--- config.mk ---
export PLATFORM = ihp-sg13g2
export DESIGN_NAME = otter_cu_decode_pipe_flat
export DESIGN_NICKNAME = d
export VERILOG_FILES = /design/src/rtl/otter_cu_decode_pipe_if.sv /design/src/rtl/otter_cu_decode_pipe.sv /design/src/flat_wrapper.sv
export SDC_FILE = /design/constraint.sdc
export NUM_CORES = 1
export LEC_CHECK = 0
export BUFFER_PORTS_ARGS = -buffer_cell sg13g2_buf_2
export CAP_MARGIN = 5
export CORE_MARGIN = 22
export CORE_UTILIZATION = 40
export DETAILED_ROUTE_END_ITERATION = 16
export GPL_ROUTABILITY_DRIVEN = 0
export PLACE_DENSITY = 0.78
export RECOVER_POWER = 50
export SYNTH_ARGS = -nofsm -noshare
export SYNTH_HDL_FRONTEND = slang
export SYNTH_SLANG_ARGS = --single-unit
--- constraint.sdc ---
create_clock -name clk_i -period 3.6 [get_ports clk_i]
set_input_delay 0.72 -clock clk_i [delete_from_list [all_inputs] [get_ports clk_i]]
set_output_delay 0.72 -clock clk_i [all_outputs]
set_load 0.02 [all_outputs]
--- src/rtl/otter_cu_decode_pipe_if.sv ---
// Fetch-to-execute handshake bundle for the registered OTTER decode stage.
// The master drives instructions and downstream ready; the slave is the decoder.
interface otter_cu_decode_pipe_if #(
  parameter int XLEN = 32
);
  logic            in_valid;
  logic            in_ready;
  logic [31:0]     in_ir;
  logic [XLEN-1:0] in_pc;
  logic            br_eq;
  logic            br_lt;
  logic            br_ltu;
  logic            flush;

  logic            out_valid;
  logic            out_ready;
  logic [XLEN-1:0] out_pc;
  logic [4:0]      out_rd;
  logic            out_alu_srca;
  logic [1:0]      out_alu_srcb;
  logic [3:0]      out_alu_fun;
  logic [1:0]      out_rf_wr_sel;
  logic [2:0]      out_pc_source;
  logic            out_mem_we;
  logic            out_mem_re;
  logic [2:0]      out_msize;
  logic            out_rf_we;
  logic            out_illegal;

  modport master (
    output in_valid, in_ir, in_pc, br_eq, br_lt, br_ltu, flush, out_ready,
    input  in_ready, out_valid, out_pc, out_rd, out_alu_srca, out_alu_srcb,
           out_alu_fun, out_rf_wr_sel, out_pc_source, out_mem_we, out_mem_re,
           out_msize, out_rf_we, out_illegal
  );

  modport slave (
    input  in_valid, in_ir, in_pc, br_eq, br_lt, br_ltu, flush, out_ready,
    output in_ready, out_valid, out_pc, out_rd, out_alu_srca, out_alu_srcb,
           out_alu_fun, out_rf_wr_sel, out_pc_source, out_mem_we, out_mem_re,
           out_msize, out_rf_we, out_illegal
  );
endinterface

--- src/rtl/otter_cu_decode_pipe.sv ---
// Registered OTTER control decoder with valid/ready, branch resolve and load-use bubble.
// Define OTTER_DEC_PERF_EN to build the saturating hazard-bubble counter.
module otter_cu_decode_pipe #(
  parameter int XLEN   = 32,
  parameter int PERF_W = 16
) (
  input  logic              clk_i,
  input  logic              rst_ni,
  otter_cu_decode_pipe_if.slave bus,
  output logic [PERF_W-1:0] perf_bubbles_o
);

  localparam logic [6:0] OPC_LUI    = 7'b0110111;
  localparam logic [6:0] OPC_AUIPC  = 7'b0010111;
  localparam logic [6:0] OPC_JAL    = 7'b1101111;
  localparam logic [6:0] OPC_JALR   = 7'b1100111;
  localparam logic [6:0] OPC_BRANCH = 7'b1100011;
  localparam logic [6:0] OPC_LOAD   = 7'b0000011;
  localparam logic [6:0] OPC_STORE  = 7'b0100011;
  localparam logic [6:0] OPC_OP_IMM = 7'b0010011;
  localparam logic [6:0] OPC_OP     = 7'b0110011;
  localparam logic [6:0] OPC_SYSTEM = 7'b1110011;

  logic [6:0] opcode;
  logic [2:0] f3;
  logic       f7b5;
  logic [4:0] rd, rs1, rs2;
  logic       unused_ir;

  assign opcode    = bus.in_ir[6:0];
  assign rd        = bus.in_ir[11:7];
  assign f3        = bus.in_ir[14:12];
  assign rs1       = bus.in_ir[19:15];
  assign rs2       = bus.in_ir[24:20];
  assign f7b5      = bus.in_ir[30];
  assign unused_ir = ^{bus.in_ir[31], bus.in_ir[29:25]};

  logic       illegal_d, srca_d, mem_we_d, mem_re_d, rf_we_d;
  logic [1:0] srcb_d, wr_sel_d;
  logic [3:0] alu_fun_d;
  logic [2:0] pc_src_d, msize_d;
  logic       br_taken, uses_rs1, uses_rs2;

  always_comb begin
    br_taken = 1'b0;
    case (f3)
      3'b000:  br_taken = bus.br_eq;
      3'b001:  br_taken = !bus.br_eq;
      3'b100:  br_taken = bus.br_lt;
      3'b101:  br_taken = !bus.br_lt;
      3'b110:  br_taken = bus.br_ltu;
      3'b111:  br_taken = !bus.br_ltu;
      default: br_taken = 1'b0;
    endcase
  end

  always_comb begin
    illegal_d = 1'b0;
    srca_d    = 1'b0;
    srcb_d    = 2'd0;
    alu_fun_d = 4'b0000;
    wr_sel_d  = 2'd3;
    pc_src_d  = 3'd0;
    mem_we_d  = 1'b0;
    mem_re_d  = 1'b0;
    msize_d   = 3'd0;
    uses_rs1  = 1'b1;
    uses_rs2  = 1'b0;
    case (opcode)
      OPC_LUI: begin
        srca_d    = 1'b1;
        alu_fun_d = 4'b1001;
        uses_rs1  = 1'b0;
      end
      OPC_AUIPC: begin
        srca_d   = 1'b1;
        srcb_d   = 2'd3;
        uses_rs1 = 1'b0;
      end
      OPC_JAL: begin
        wr_sel_d = 2'd0;
        pc_src_d = 3'd3;
        uses_rs1 = 1'b0;
      end
      OPC_JALR: begin
        srcb_d   = 2'd1;
        wr_sel_d = 2'd0;
        pc_src_d = 3'd1;
      end
      OPC_BRANCH: begin
        pc_src_d = br_taken ? 3'd2 : 3'd0;
        uses_rs2 = 1'b1;
      end
      OPC_LOAD: begin
        srcb_d   = 2'd1;
        wr_sel_d = 2'd2;
        mem_re_d = 1'b1;
        msize_d  = f3;
      end
      OPC_STORE: begin
        srcb_d   = 2'd2;
        mem_we_d = 1'b1;
        msize_d  = f3;
        uses_rs2 = 1'b1;
      end
      OPC_OP_IMM: begin
        srcb_d    = 2'd1;
        alu_fun_d = (f3 == 3'b101) ? {f7b5, f3} : {1'b0, f3};
      end
      OPC_OP: begin
        alu_fun_d = {f7b5, f3};
        uses_rs2  = 1'b1;
      end
      OPC_SYSTEM: begin
        alu_fun_d = 4'b1001;
        wr_sel_d  = 2'd1;
      end
      default: illegal_d = 1'b1;
    endcase
  end

  assign rf_we_d = !illegal_d && (rd != 5'd0)
                && (opcode != OPC_BRANCH) && (opcode != OPC_STORE)
                && !((opcode == OPC_SYSTEM) && (f3 == 3'b000));

  logic            out_valid_q, load_pend_q;
  logic [4:0]      load_rd_q, out_rd_q;
  logic [XLEN-1:0] out_pc_q;
  logic            srca_q, mem_we_q, mem_re_q, rf_we_q, illegal_q;
  logic [1:0]      srcb_q, wr_sel_q;
  logic [3:0]      alu_fun_q;
  logic [2:0]      pc_src_q, msize_q;
  logic            adv, hazard, take;

  assign adv    = !out_valid_q || bus.out_ready;
  assign hazard = load_pend_q && ((uses_rs1 && (rs1 == load_rd_q))
                               || (uses_rs2 && (rs2 == load_rd_q)));
  assign bus.in_ready = adv && !hazard && !bus.flush;
  assign take   = bus.in_valid && !hazard;

  // FLUSH outranks adv; a stalled or empty advance drops the slot and the pending load
  always_ff @(posedge clk_i or negedge rst_ni) begin
    if (!rst_ni) begin
      out_valid_q <= 1'b0;
      load_pend_q <= 1'b0;
      load_rd_q   <= 5'd0;
      out_pc_q    <= '0;
      out_rd_q    <= 5'd0;
      srca_q      <= 1'b0;
      srcb_q      <= 2'd0;
      alu_fun_q   <= 4'd0;
      wr_sel_q    <= 2'd0;
      pc_src_q    <= 3'd0;
      mem_we_q    <= 1'b0;
      mem_re_q    <= 1'b0;
      msize_q     <= 3'd0;
      rf_we_q     <= 1'b0;
      illegal_q   <= 1'b0;
    end else if (bus.flush) begin
      out_valid_q <= 1'b0;
      load_pend_q <= 1'b0;
    end else if (adv) begin
      if (take) begin
        out_valid_q <= 1'b1;
        load_pend_q <= (opcode == OPC_LOAD) && (rd != 5'd0);
        load_rd_q   <= rd;
        out_pc_q    <= bus.in_pc;
        out_rd_q    <= rd;
        srca_q      <= srca_d;
        srcb_q      <= srcb_d;
        alu_fun_q   <= alu_fun_d;
        wr_sel_q    <= wr_sel_d;
        pc_src_q    <= pc_src_d;
        mem_we_q    <= mem_we_d;
        mem_re_q    <= mem_re_d;
        msize_q     <= msize_d;
        rf_we_q     <= rf_we_d;
        illegal_q   <= illegal_d;
      end else begin
        out_valid_q <= 1'b0;
        load_pend_q <= 1'b0;
      end
    end
  end

  assign bus.out_valid     = out_valid_q;
  assign bus.out_pc        = out_pc_q;
  assign bus.out_rd        = out_rd_q;
  assign bus.out_alu_srca  = srca_q;
  assign bus.out_alu_srcb  = srcb_q;
  assign bus.out_alu_fun   = alu_fun_q;
  assign bus.out_rf_wr_sel = wr_sel_q;
  assign bus.out_pc_source = pc_src_q;
  assign bus.out_mem_we    = mem_we_q;
  assign bus.out_mem_re    = mem_re_q;
  assign bus.out_msize     = msize_q;
  assign bus.out_rf_we     = rf_we_q;
  assign bus.out_illegal   = illegal_q;

`ifdef OTTER_DEC_PERF_EN
  logic [PERF_W-1:0] perf_q;

  always_ff @(posedge clk_i or negedge rst_ni) begin
    if (!rst_ni) begin
      perf_q <= '0;
    end else if (adv && bus.in_valid && hazard && !bus.flush && (perf_q != '1)) begin
      perf_q <= perf_q + {{(PERF_W-1){1'b0}}, 1'b1};
    end
  end

  assign perf_bubbles_o = perf_q;
`else
  assign perf_bubbles_o = '0;
`endif

endmodule

--- src/flat_wrapper.sv ---
// flat-port wrapper written by rule: the top's interface ports become plain ports
module otter_cu_decode_pipe_flat 
#(
  parameter int XLEN   = 32,
  parameter int PERF_W = 16
)
  (clk_i, rst_ni, perf_bubbles_o, bus_in_valid, bus_in_ir, bus_in_pc, bus_br_eq, bus_br_lt, bus_br_ltu, bus_flush, bus_out_ready, bus_in_ready, bus_out_valid, bus_out_pc, bus_out_rd, bus_out_alu_srca, bus_out_alu_srcb, bus_out_alu_fun, bus_out_rf_wr_sel, bus_out_pc_source, bus_out_mem_we, bus_out_mem_re, bus_out_msize, bus_out_rf_we, bus_out_illegal);
  otter_cu_decode_pipe_if #(.XLEN(XLEN)) bus_i ();
  input  logic clk_i;
  input  logic rst_ni;
  output logic [PERF_W-1:0] perf_bubbles_o;
  input wire logic [$bits(bus_i.in_valid)-1:0] bus_in_valid;
  input wire logic [$bits(bus_i.in_ir)-1:0] bus_in_ir;
  input wire logic [$bits(bus_i.in_pc)-1:0] bus_in_pc;
  input wire logic [$bits(bus_i.br_eq)-1:0] bus_br_eq;
  input wire logic [$bits(bus_i.br_lt)-1:0] bus_br_lt;
  input wire logic [$bits(bus_i.br_ltu)-1:0] bus_br_ltu;
  input wire logic [$bits(bus_i.flush)-1:0] bus_flush;
  input wire logic [$bits(bus_i.out_ready)-1:0] bus_out_ready;
  output wire logic [$bits(bus_i.in_ready)-1:0] bus_in_ready;
  output wire logic [$bits(bus_i.out_valid)-1:0] bus_out_valid;
  output wire logic [$bits(bus_i.out_pc)-1:0] bus_out_pc;
  output wire logic [$bits(bus_i.out_rd)-1:0] bus_out_rd;
  output wire logic [$bits(bus_i.out_alu_srca)-1:0] bus_out_alu_srca;
  output wire logic [$bits(bus_i.out_alu_srcb)-1:0] bus_out_alu_srcb;
  output wire logic [$bits(bus_i.out_alu_fun)-1:0] bus_out_alu_fun;
  output wire logic [$bits(bus_i.out_rf_wr_sel)-1:0] bus_out_rf_wr_sel;
  output wire logic [$bits(bus_i.out_pc_source)-1:0] bus_out_pc_source;
  output wire logic [$bits(bus_i.out_mem_we)-1:0] bus_out_mem_we;
  output wire logic [$bits(bus_i.out_mem_re)-1:0] bus_out_mem_re;
  output wire logic [$bits(bus_i.out_msize)-1:0] bus_out_msize;
  output wire logic [$bits(bus_i.out_rf_we)-1:0] bus_out_rf_we;
  output wire logic [$bits(bus_i.out_illegal)-1:0] bus_out_illegal;
  assign bus_i.in_valid = bus_in_valid;
  assign bus_i.in_ir = bus_in_ir;
  assign bus_i.in_pc = bus_in_pc;
  assign bus_i.br_eq = bus_br_eq;
  assign bus_i.br_lt = bus_br_lt;
  assign bus_i.br_ltu = bus_br_ltu;
  assign bus_i.flush = bus_flush;
  assign bus_i.out_ready = bus_out_ready;
  assign bus_in_ready = bus_i.in_ready;
  assign bus_out_valid = bus_i.out_valid;
  assign bus_out_pc = bus_i.out_pc;
  assign bus_out_rd = bus_i.out_rd;
  assign bus_out_alu_srca = bus_i.out_alu_srca;
  assign bus_out_alu_srcb = bus_i.out_alu_srcb;
  assign bus_out_alu_fun = bus_i.out_alu_fun;
  assign bus_out_rf_wr_sel = bus_i.out_rf_wr_sel;
  assign bus_out_pc_source = bus_i.out_pc_source;
  assign bus_out_mem_we = bus_i.out_mem_we;
  assign bus_out_mem_re = bus_i.out_mem_re;
  assign bus_out_msize = bus_i.out_msize;
  assign bus_out_rf_we = bus_i.out_rf_we;
  assign bus_out_illegal = bus_i.out_illegal;
  otter_cu_decode_pipe #(.XLEN(XLEN), .PERF_W(PERF_W)) u_core (.clk_i(clk_i), .rst_ni(rst_ni), .bus(bus_i), .perf_bubbles_o(perf_bubbles_o));
endmodule
==> flow_summary.toml, run 1 <==
[power_and_ir_drop]
leakage_nw = 439.1
clkPwrFrac = 0.304
switchingPower_uw = 329.8
internal-power_mw = 1.386
swShare = 0.1922
pwr-share-comb = 0.135
powerDensity_mw_per_mm2 = 265.3
peakVddDrop_uv = 3093
seqPwrFrac = 0.561

[global_routing]
antenna_found_initial = 0
grtUsageTotal = 0.06293
grt_pass1_wl_um = 16540
grt_max_degree = 17
overflow = 0
grt_pass1_vias = 2316

[cts]
cts_root_buffer = "buf_4"
post_cts_resized = 0
postCtsHoldBufs = 0
clock_latency_ns = 0.33
clk_pin_slew_worst_paths_ns = 0.03
cts_tree = "done"
htreeDepth = 4
cts_setup_buffers = 0
clock_sinks = 57
cts_buffers = 17
clk_path_buf_depth = 2

[die]
core.rowCount = 30
die_width_um = 158.2
design.core.area_mm2 = 0.01290
fp.dieH_um = 158.2
initial_utilization = 0.4044
tap_cells = 0
die-area_mm2 = 0.02503
ios = 146

[route]
wl_per_cell_um = 29.02
ant_nets = 0
drcViolationCount = 0
firstDrtPassIters = 4
drt-total-wl_um = 11200
avgViaCountPerCell = 5.262
drt_iter0_markers = 97
routed-via-count = 2031

[flow_run]
drv_cap = 0

[placed_design]
placed_area_mm2 = 0.006129
io_buffers = 122
dp_hpwl_um = 9379

[sta]
worst_slew_pin_slew_ns = 0.3710
min_period_ns = 2.386
clock_skew_ns = 0.002466
maxSlewViolCount = 0
setup_violations = 0
slew_headroom = 0.8520
timing.fmax_ghz = 0.4191
drv_fanout = 1
hold_violations = 0
fin_tns_setup_ns = 0
post-route-period-util = 0.6628
rsz0062_at_grt = "false"

[synthesis]
synth.area.mux_share = 0.1965
synth-compound-area-share = 0.02330
synth-seq-area-share = 0.5353
yosysTopAreaCell = "dfrbpq_1"
synthSimpleGateAreaFrac = 0.1162
synthXorXnorAreaFrac = 0.03339
synth.top_cell.area_share = 0.5353
syn_area_per_cell_um2 = 22.78
netlist_top_cells_area = "dfrbpq_1, mux2_1, buf_16, xnor2_1, buf_1"
syn_inst = 229
synth_comb_area_leader = "multiplexers"
synth_seq_cells = 57
ys_types = 35
yosys_warnings = 1
synth_area_mm2 = 0.005216

[min_path]
hold_path.class = "register to register"
min_from = "u_core.bus.out_valid"
hold_path_depth = 2

[outcome]
violations = "fanout limit"
run_status = "finished with violations"

[critical_path]
cp-end-kind = "output port"
path_class = "input pin to output port"
cp.arrival_ns = 1.67
r2r_start = "u_core.load_rd_q[4]"
cp_max_fo = 5
rrSetupSlack_ns = 1.98
start_kind = "input pin"
worstPathRequired_ns = 2.88
reg2reg_depth = 7
critPathLaunch = "bus_in_ir[6]"

[cells_and_area]
layout_common_cells = "buf_2, buf_1, dfrbpq_1, mux2_1, tielo"
fillers = 751
final_common_cell = "buf_2"
final_layout_size_suffix_gt1_frac = 0.2746
syn_to_final_growth_pct = 24.00
final_area_mm2 = 0.006468
fin_nets = 453
diodes = 0
## power groups by stage
stage	Combinational [mW]	Sequential (mW)	Clock [mW]
global route	0.251	0.970	0.559
floorplan	0.111	1.01	0
CTS	0.246	0.966	0.533
global placement	0.242	0.970	0
finish	0.231	0.963	0.522
detailed placement	0.246	0.972	0
## worst max-delay path: stages
cell	delay, ns
buf_2	0.07
nand2b_2	0.12
nor4_1	0.28
or4_2	0.23
and3_1	0.13
buf_2	0.10
## state kept, by name, indices dropped and copies added (netlist names)
name / count
u_core.bus.out_pc: 32
u_core.load_rd_q: 5
u_core.bus.out_alu_fun: 4
u_core.bus.out_msize: 3
u_core.bus.out_alu_srcb: 2
u_core.bus.out_pc_source: 2
u_core.bus.out_rf_wr_sel: 2
u_core.bus.out_alu_srca: 1
u_core.bus.out_illegal: 1
u_core.bus.out_mem_re: 1
u_core.bus.out_mem_we: 1
u_core.bus.out_rf_we: 1
u_core.bus.out_valid: 1
u_core.load_pend_q: 1
## through the flow
step                      worst slack, ns  hold WS [ns]  std cells  power (mW)  utilization
after floorplan                     1.528        0.2805        245       1.122            -
after global placement              1.240        0.2962        362       1.212       0.4751
after detailed placement            1.203        0.2963        362       1.218       0.4751
after CTS                           1.337        0.3072        386       1.744       0.5084
after global routing                1.095        0.3250        386       1.779       0.5014
final                               1.214        0.3024        386       1.716       0.5014
## synthesized netlist by cell type
master / n
nor4_1: 7
nand2b_2: 1
xor2_1: 1
mux2_1: 51
buf_4: 1
nand3_1: 3
xnor2_1: 11
nor2_1: 6
and4_1: 1
dfrbpq_1: 57
nand2_2: 1
mux2_2: 5
a221oi_1: 1
inv_1: 5
nand2_1: 6
or4_1: 1
and3_1: 1
nand2b_1: 3
a21o_1: 2
and2_1: 8
o21ai_1: 4
nor4_2: 1
tielo: 1
or2_2: 1
nand3b_1: 3
nor3_1: 3
nor2_2: 1
buf_1: 18
nand4_1: 4
nor2b_1: 6
or2_1: 1
and4_2: 1
or4_2: 1
a21oi_1: 5
buf_16: 7
## layout make-up
cell class	count	area (um2)	area share
tie cells	17	123.4	0.01907
clock buffers	17	391.9	0.06059
clock inverters	7	38.10	0.005891
repair buffers	143	1179	0.1823
inverters	5	27.22	0.004208
multi-input cells	140	1916	0.2962
flip-flops and latches	57	2792	0.4317
## logic make-up (layout without fill, tap and decap cells)
kind of cell / after synthesis / count (layout)
AND/OR/NAND/NOR: 60 / 60
flip-flops: 57 / 57
multiplexers: 56 / 56
buffers and inverters: 31 / 172
AO/OA/AOI/OAI: 12 / 12
XOR/XNOR: 12 / 12
other: 1 / 17
## worst paths after layout
kind / endpoint
worst max register to register: u_core.bus.out_pc[23]
worst max-delay path: bus_in_ready
worst min register to register: u_core.bus.out_valid
min in group asynchronous: u_core.bus.out_pc[22]
worst min-delay path: u_core.bus.out_valid
max in group asynchronous: u_core.bus.out_pc[10]
## routing by layer
layer	share of wire	wire [um]	GRT usage	vias to the layer above
Metal5	0	0	0	-
Metal2	0.54	6064	0.1607	898
Metal3	0.45	5086	0.09848	12
Metal1	-	-	-	1121
Metal4	0.0044	49	0	0
(Power assumes the default switching activity.)
==> run 2: changes to the inputs <==
--- a/config.mk
+++ b/config.mk
@@ -11,7 +11,7 @@
 export CORE_UTILIZATION = 40
 export DETAILED_ROUTE_END_ITERATION = 16
 export GPL_ROUTABILITY_DRIVEN = 0
-export PLACE_DENSITY = 0.78
+export PLACE_DENSITY = 0.81
 export RECOVER_POWER = 50
 export SYNTH_ARGS = -nofsm -noshare
 export SYNTH_HDL_FRONTEND = slang
==> constraint.sdc (replaced) <==
create_clock -name clk_i -period 1.9 [get_ports clk_i]
set_input_delay 0.38 -clock clk_i [delete_from_list [all_inputs] [get_ports clk_i]]
set_output_delay 0.38 -clock clk_i [all_outputs]
set_load 0.02 [all_outputs]
==> run 2 against run 1 <==
  * The run still ends with fanout limit unresolved
  * Largest cell class unchanged
  * Utilization up 0.75 points
  * Highest routed layer unchanged
  * Sequential share of layout area down 0.63 points
  * Count of clock-buffer cells in the layout unchanged
  * Critical endpoint unchanged
  * Combinational power up 94%
  * Worst setup slack worse by 0.93 ns
  * Global-route usage up 0.16 points
  * Non-clock buffer count up 5
  * Critical path type is now register to output port
==> flow_summary.toml, run 2 (same netlist as run 1, synthesis figures left out) <==
[sta]
worst_slew_pin_slew_ns = 0.4183
drv_fanout = 1
fin_tns_setup_ns = 0
timing.fmax_ghz = 0.6179
hold_violations = 0
hold_ws_ns = 0.1963
maxSlewViolCount = 0
clock_skew_ns = 0.004200
setup_violations = 0
rsz0062_at_grt = "false"
post-route-period-util = 0.8518
min_period_ns = 1.618
slew_headroom = 0.8332

[critical_path]
critPathTopFamily = "simple AND/OR/NAND/NOR gates"
path_class = "register to output port"
timing.rr.end = "u_core.bus.out_pc[18]"
path_cells = "xnor2_1 -> nand4_1 -> or4_2 -> and3_1 -> buf_2"
cp_max_fo = 4
cpMaxStageDelayCell = "or4_2"
reg2reg_depth = 7
start_kind = "register"
critPathBufInv = 1
rrSetupSlack_ns = 0.50
worstPathRequired_ns = 1.52
cp.arrival_ns = 1.24
path_depth = 5
slowest_delay_ns = 0.25
critPathLaunch = "u_core.load_rd_q[2]"
r2r_start = "u_core.load_rd_q[2]"
crit_end = "bus_in_ready"
cp-end-kind = "output port"

[die]
design.core.area_mm2 = 0.01290
core.rowCount = 30
die-area_mm2 = 0.02503
fp.dieH_um = 158.2
initial_utilization = 0.4044
tap_cells = 0
die_width_um = 158.2
ios = 146

[route]
wl_metal4_um = 62
drt_iter0_markers = 112
wl_metal2_um = 6602
drt-total-wl_um = 11460
firstDrtPassIters = 4
drcViolationCount = 0
routed-via-count = 2053
avgViaCountPerCell = 5.251
wl_metal3_um = 4791
wl_per_cell_um = 29.30
ant_nets = 0

[cts]
cts_setup_buffers = 0
htreeDepth = 4
cts_root_buffer = "buf_4"
cts_tree = "done"
clock_sinks = 57
clk_path_buf_depth = 2
cts_buffers = 17
post_cts_resized = 0
postCtsHoldBufs = 0
clock_latency_ns = 0.32
clk_pin_slew_worst_paths_ns = 0.03

[power_and_ir_drop]
leakage_nw = 436.7
pwr-share-comb = 0.137
switchingPower_uw = 639.6
seqPwrFrac = 0.559
clkPwrFrac = 0.304
totalPowerFinal_mw = 3.274
powerDensity_mw_per_mm2 = 498.8
peakVddDrop_uv = 3936
internal-power_mw = 2.634
swShare = 0.1953

[cells_and_area]
layout_common_cells = "buf_2, dfrbpq_1, mux2_1, buf_1"
syn_to_final_growth_pct = 25.84
fillers = 741
final_common_cell = "buf_2"
largest_reg_flops = 32
diodes = 0
final_layout_size_suffix_gt1_frac = 0.3223
fin_nets = 458

[global_routing]
grt_max_degree = 17
grt_pass1_vias = 2345
grtUsageTotal = 0.06456
antenna_found_initial = 0
grtUsagemetal4 = 0
grt_use_metal2 = 0.1726
busiest_layer = "Metal2"
grt_pass1_wl_um = 16940
overflow = 0
grtUsagemetal3 = 0.09519

[outcome]
violations = "fanout limit"
run_status = "finished with violations"

[flow_run]
drv_cap = 0

[placed_design]
io_buffers = 122
dp_hpwl_um = 9657

[min_path]
hold_path.class = "input pin to register"
min_from = "bus_flush"
run 2: changes by cell type in the layout (fill, tap and decap cells not counted), sizes merged:
cell	previous run	this run
buf	160	165
run 2: worst reg2reg max path, stage by stage, from the launching register on:
cell      delay [ns]
dfrbpq_1        0.22
xnor2_1         0.12
nand4_1         0.13
or4_2           0.25
and4_2          0.18
buf_8           0.11
buf_2           0.13
mux2_1          0.15
run 2: metal layers:
layer | share of wire | vias to the layer above
Metal4 | 0.0054 | 0
Metal3 | 0.42 | 18
Metal1 | - | 1140
Metal5 | 0 | -
Metal2 | 0.58 | 895
run 2: worst min path at each step:
stage	to	slack, ns	cells past startpoint
global route	u_core.bus.out_valid	0.17	2
CTS	u_core.bus.out_valid	0.18	2
detailed placement	u_core.load_pend_q	0.30	2
global placement	u_core.bus.out_valid	0.30	2
floorplan	u_core.load_pend_q	0.28	2
finish	u_core.bus.out_valid	0.20	2
run 2: final cells by class:
| class | instances | area [um2] | area share |
|---|---|---|---|
| Clock buffer | 17 | 391.9 | 0.05970 |
| Tie cell | 17 | 123.4 | 0.01879 |
| Inverter | 5 | 27.22 | 0.004146 |
| Sequential cell | 57 | 2792 | 0.4254 |
| Multi-Input combinational cell | 140 | 1927 | 0.2935 |
| Timing Repair Buffer | 148 | 1265 | 0.1926 |
| Clock inverter | 7 | 38.10 | 0.005804 |
run 2: power groups by stage:
| stage | combinational [mW] | sequential (mW) | clock (mW) |
|---|---|---|---|
| detailed placement | 0.470 | 1.85 | 0 |
| CTS | 0.472 | 1.83 | 1.02 |
| finish | 0.448 | 1.83 | 0.996 |
| global placement | 0.463 | 1.84 | 0 |
| floorplan | 0.210 | 1.92 | 0 |
| global route | 0.487 | 1.84 | 1.07 |
run 2: per-stage QoR:
step | utilization | instances | setup WS, ns | area (um2)
after CTS | 0.5129 | 391 | 0.2358 | 6617
after global placement | 0.4796 | 367 | 0.1522 | 6187
after floorplan | - | 245 | 0.4435 | 5333
after global routing | 0.5089 | 391 | 0.1611 | 6565
after detailed placement | 0.4796 | 367 | 0.1409 | 6187
final | 0.5089 | 391 | 0.2816 | 6565
==> run 3: changes to the inputs <==
--- a/config.mk
+++ b/config.mk
@@ -5,13 +5,13 @@
 export SDC_FILE = /design/constraint.sdc
 export NUM_CORES = 1
 export LEC_CHECK = 0
-export BUFFER_PORTS_ARGS = -buffer_cell sg13g2_buf_2
 export CAP_MARGIN = 5
 export CORE_MARGIN = 22
 export CORE_UTILIZATION = 40
 export DETAILED_ROUTE_END_ITERATION = 16
+export DONT_BUFFER_PORTS = 1
 export GPL_ROUTABILITY_DRIVEN = 0
-export PLACE_DENSITY = 0.81
+export PLACE_DENSITY = 0.67
 export RECOVER_POWER = 50
 export SYNTH_ARGS = -nofsm -noshare
 export SYNTH_HDL_FRONTEND = slang
==> run 3 against run 2 <==
  * The flow still finishes with violations (fanout limit)
  * Die area unchanged
  * Total power down 4.6%
  * Critical path depth down 1
  * Sequential share of layout area up 8.8 points
  * Wire length down 11%
  * Largest cell class unchanged
  * First-iteration DRC count down 34%
==> flow_summary.toml, run 3 (same netlist as run 1, synthesis figures left out) <==
[outcome]
run_status = "finished with violations"
violations = "fanout limit"

[cells_and_area]
final_cells = 254
layout_common_cells = "dfrbpq_1, mux2_1, buf_8, tielo, inv_1"
final_common_cell = "dfrbpq_1"
seq_area_mm2 = 0.002792
final_area_mm2 = 0.005434
largest_reg_flops = 32
syn_to_final_growth_pct = 4.174
diodes = 0
fillers = 746
fin_nets = 321
final_layout_size_suffix_gt1_frac = 0.1339
multiInputGateArea_mm2 = 0.001927

[critical_path]
cp-end-kind = "output port"
path_class = "register to output port"
reg2reg_depth = 7
r2r_start = "u_core.load_rd_q[2]"
start_kind = "register"
worstPathRequired_ns = 1.52
cp.arrival_ns = 1.30
timing.rr.end = "u_core.load_rd_q[2]"
rrSetupSlack_ns = 0.39
cp_max_fo = 4

[sta]
worst_slew_pin_slew_ns = 0.3666
clock_skew_ns = 0.005241
rsz0062_at_grt = "false"
post-route-period-util = 0.8823
drv_fanout = 1
fin_tns_setup_ns = 0
slew_headroom = 0.8538
setup_violations = 0
timing.fmax_ghz = 0.5965
min_period_ns = 1.676
layout_setup_ws_ns = 0.2236
hold_violations = 0
maxSlewViolCount = 0

[placed_design]
dp_hpwl_um = 8106
dp.cells = 230
io_buffers = 0
place_ws_ns = 0.1586
placed_area_mm2 = 0.005004

[flow_run]
drv_cap = 0

[cts]
clk_path_buf_depth = 2
htreeDepth = 4
post_cts_resized = 0
cts_buffers = 17
clock_sinks = 57
clock_latency_ns = 0.33
cts_tree = "done"
cts_setup_buffers = 0
postCtsHoldBufs = 0
clk_pin_slew_worst_paths_ns = 0.03
cts_root_buffer = "buf_4"

[global_routing]
grtUsageTotal = 0.05828
overflow = 0
grt_max_degree = 58
grt_pass1_vias = 1838
antenna_found_initial = 0
grt_pass1_wl_um = 14870

[route]
wl_per_cell_um = 39.96
routed-via-count = 1585
drt-total-wl_um = 10150
avgViaCountPerCell = 6.240
drt_iter0_markers = 74
ant_nets = 0
firstDrtPassIters = 4
drcViolationCount = 0

[min_path]
min_from = "bus_flush"
whs_endpoint = "u_core.bus.out_valid"
hold_path.class = "input pin to register"
hold_path_depth = 1

[power_and_ir_drop]
leakage_nw = 502.9
peakVddDrop_uv = 5814
powerDensity_mw_per_mm2 = 574.8
totalPowerFinal_mw = 3.124

[die]
design.core.area_mm2 = 0.01290
core.rowCount = 30
die-area_mm2 = 0.02503
initial_utilization = 0.4044
ios = 146
tap_cells = 0
die_width_um = 158.2
fp.dieH_um = 158.2
-- run 3: cell count changes in the layout (fill, tap and decap cells not counted) --
cell | before | now
buf_1 | 51 | 6
buf_2 | 96 | 0
buf_4 | 1 | 4
buf_8 | 17 | 18
-- run 3: power breakdown --
part	switching [mW]	internal, mW
clock network	0.351	0.644
logic	0.0695	0.126
registers	0.154	1.78
total	0.575	2.55
-- run 3: critical path, stage by stage, from the launching register on --
cell and delay [ns]:
dfrbpq_1 0.28, xnor2_1 0.14, nand4_1 0.14, or4_2 0.25
and3_1 0.15
-- run 3: layer usage --
metal   GRT usage  wire, um
Metal2     0.1464      5440
Metal3    0.09304      4703
Metal4          0         6
Metal5          0         0
-- run 3: worst max-delay path by stage --
stage / start / slack, ns / to / depth (start not counted)
floorplan: bus_in_ir[4] / 0.44 / u_core.load_rd_q[0] / 8
global placement: bus_in_ir[6] / 0.17 / u_core.load_rd_q[1] / 7
detailed placement: bus_in_ir[6] / 0.16 / u_core.load_rd_q[2] / 7
CTS: u_core.load_rd_q[0] / 0.21 / bus_in_ready / 4
global route: u_core.load_rd_q[0] / 0.12 / bus_in_ready / 4
finish: u_core.load_rd_q[2] / 0.22 / bus_in_ready / 4
-- run 3: final cells by class --
class                   count  area share
tie cells                  17     0.02270
flip-flops and latches     57      0.5139
multi-input cells         140      0.3546
inverters                   5    0.005008
repair buffers             11     0.02471
clock buffers              17     0.07212
clock inverters             7    0.007012
-- run 3: per-stage QoR --
| stage | hold slack [ns] | util |
|---|---|---|
| after global placement | 0.3052 | 0.3879 |
| final | 0.1090 | 0.4212 |
| after detailed placement | 0.3033 | 0.3879 |
| after global routing | 0.06535 | 0.4212 |
| after floorplan | 0.2805 | - |
| after CTS | 0.09543 | 0.4212 |
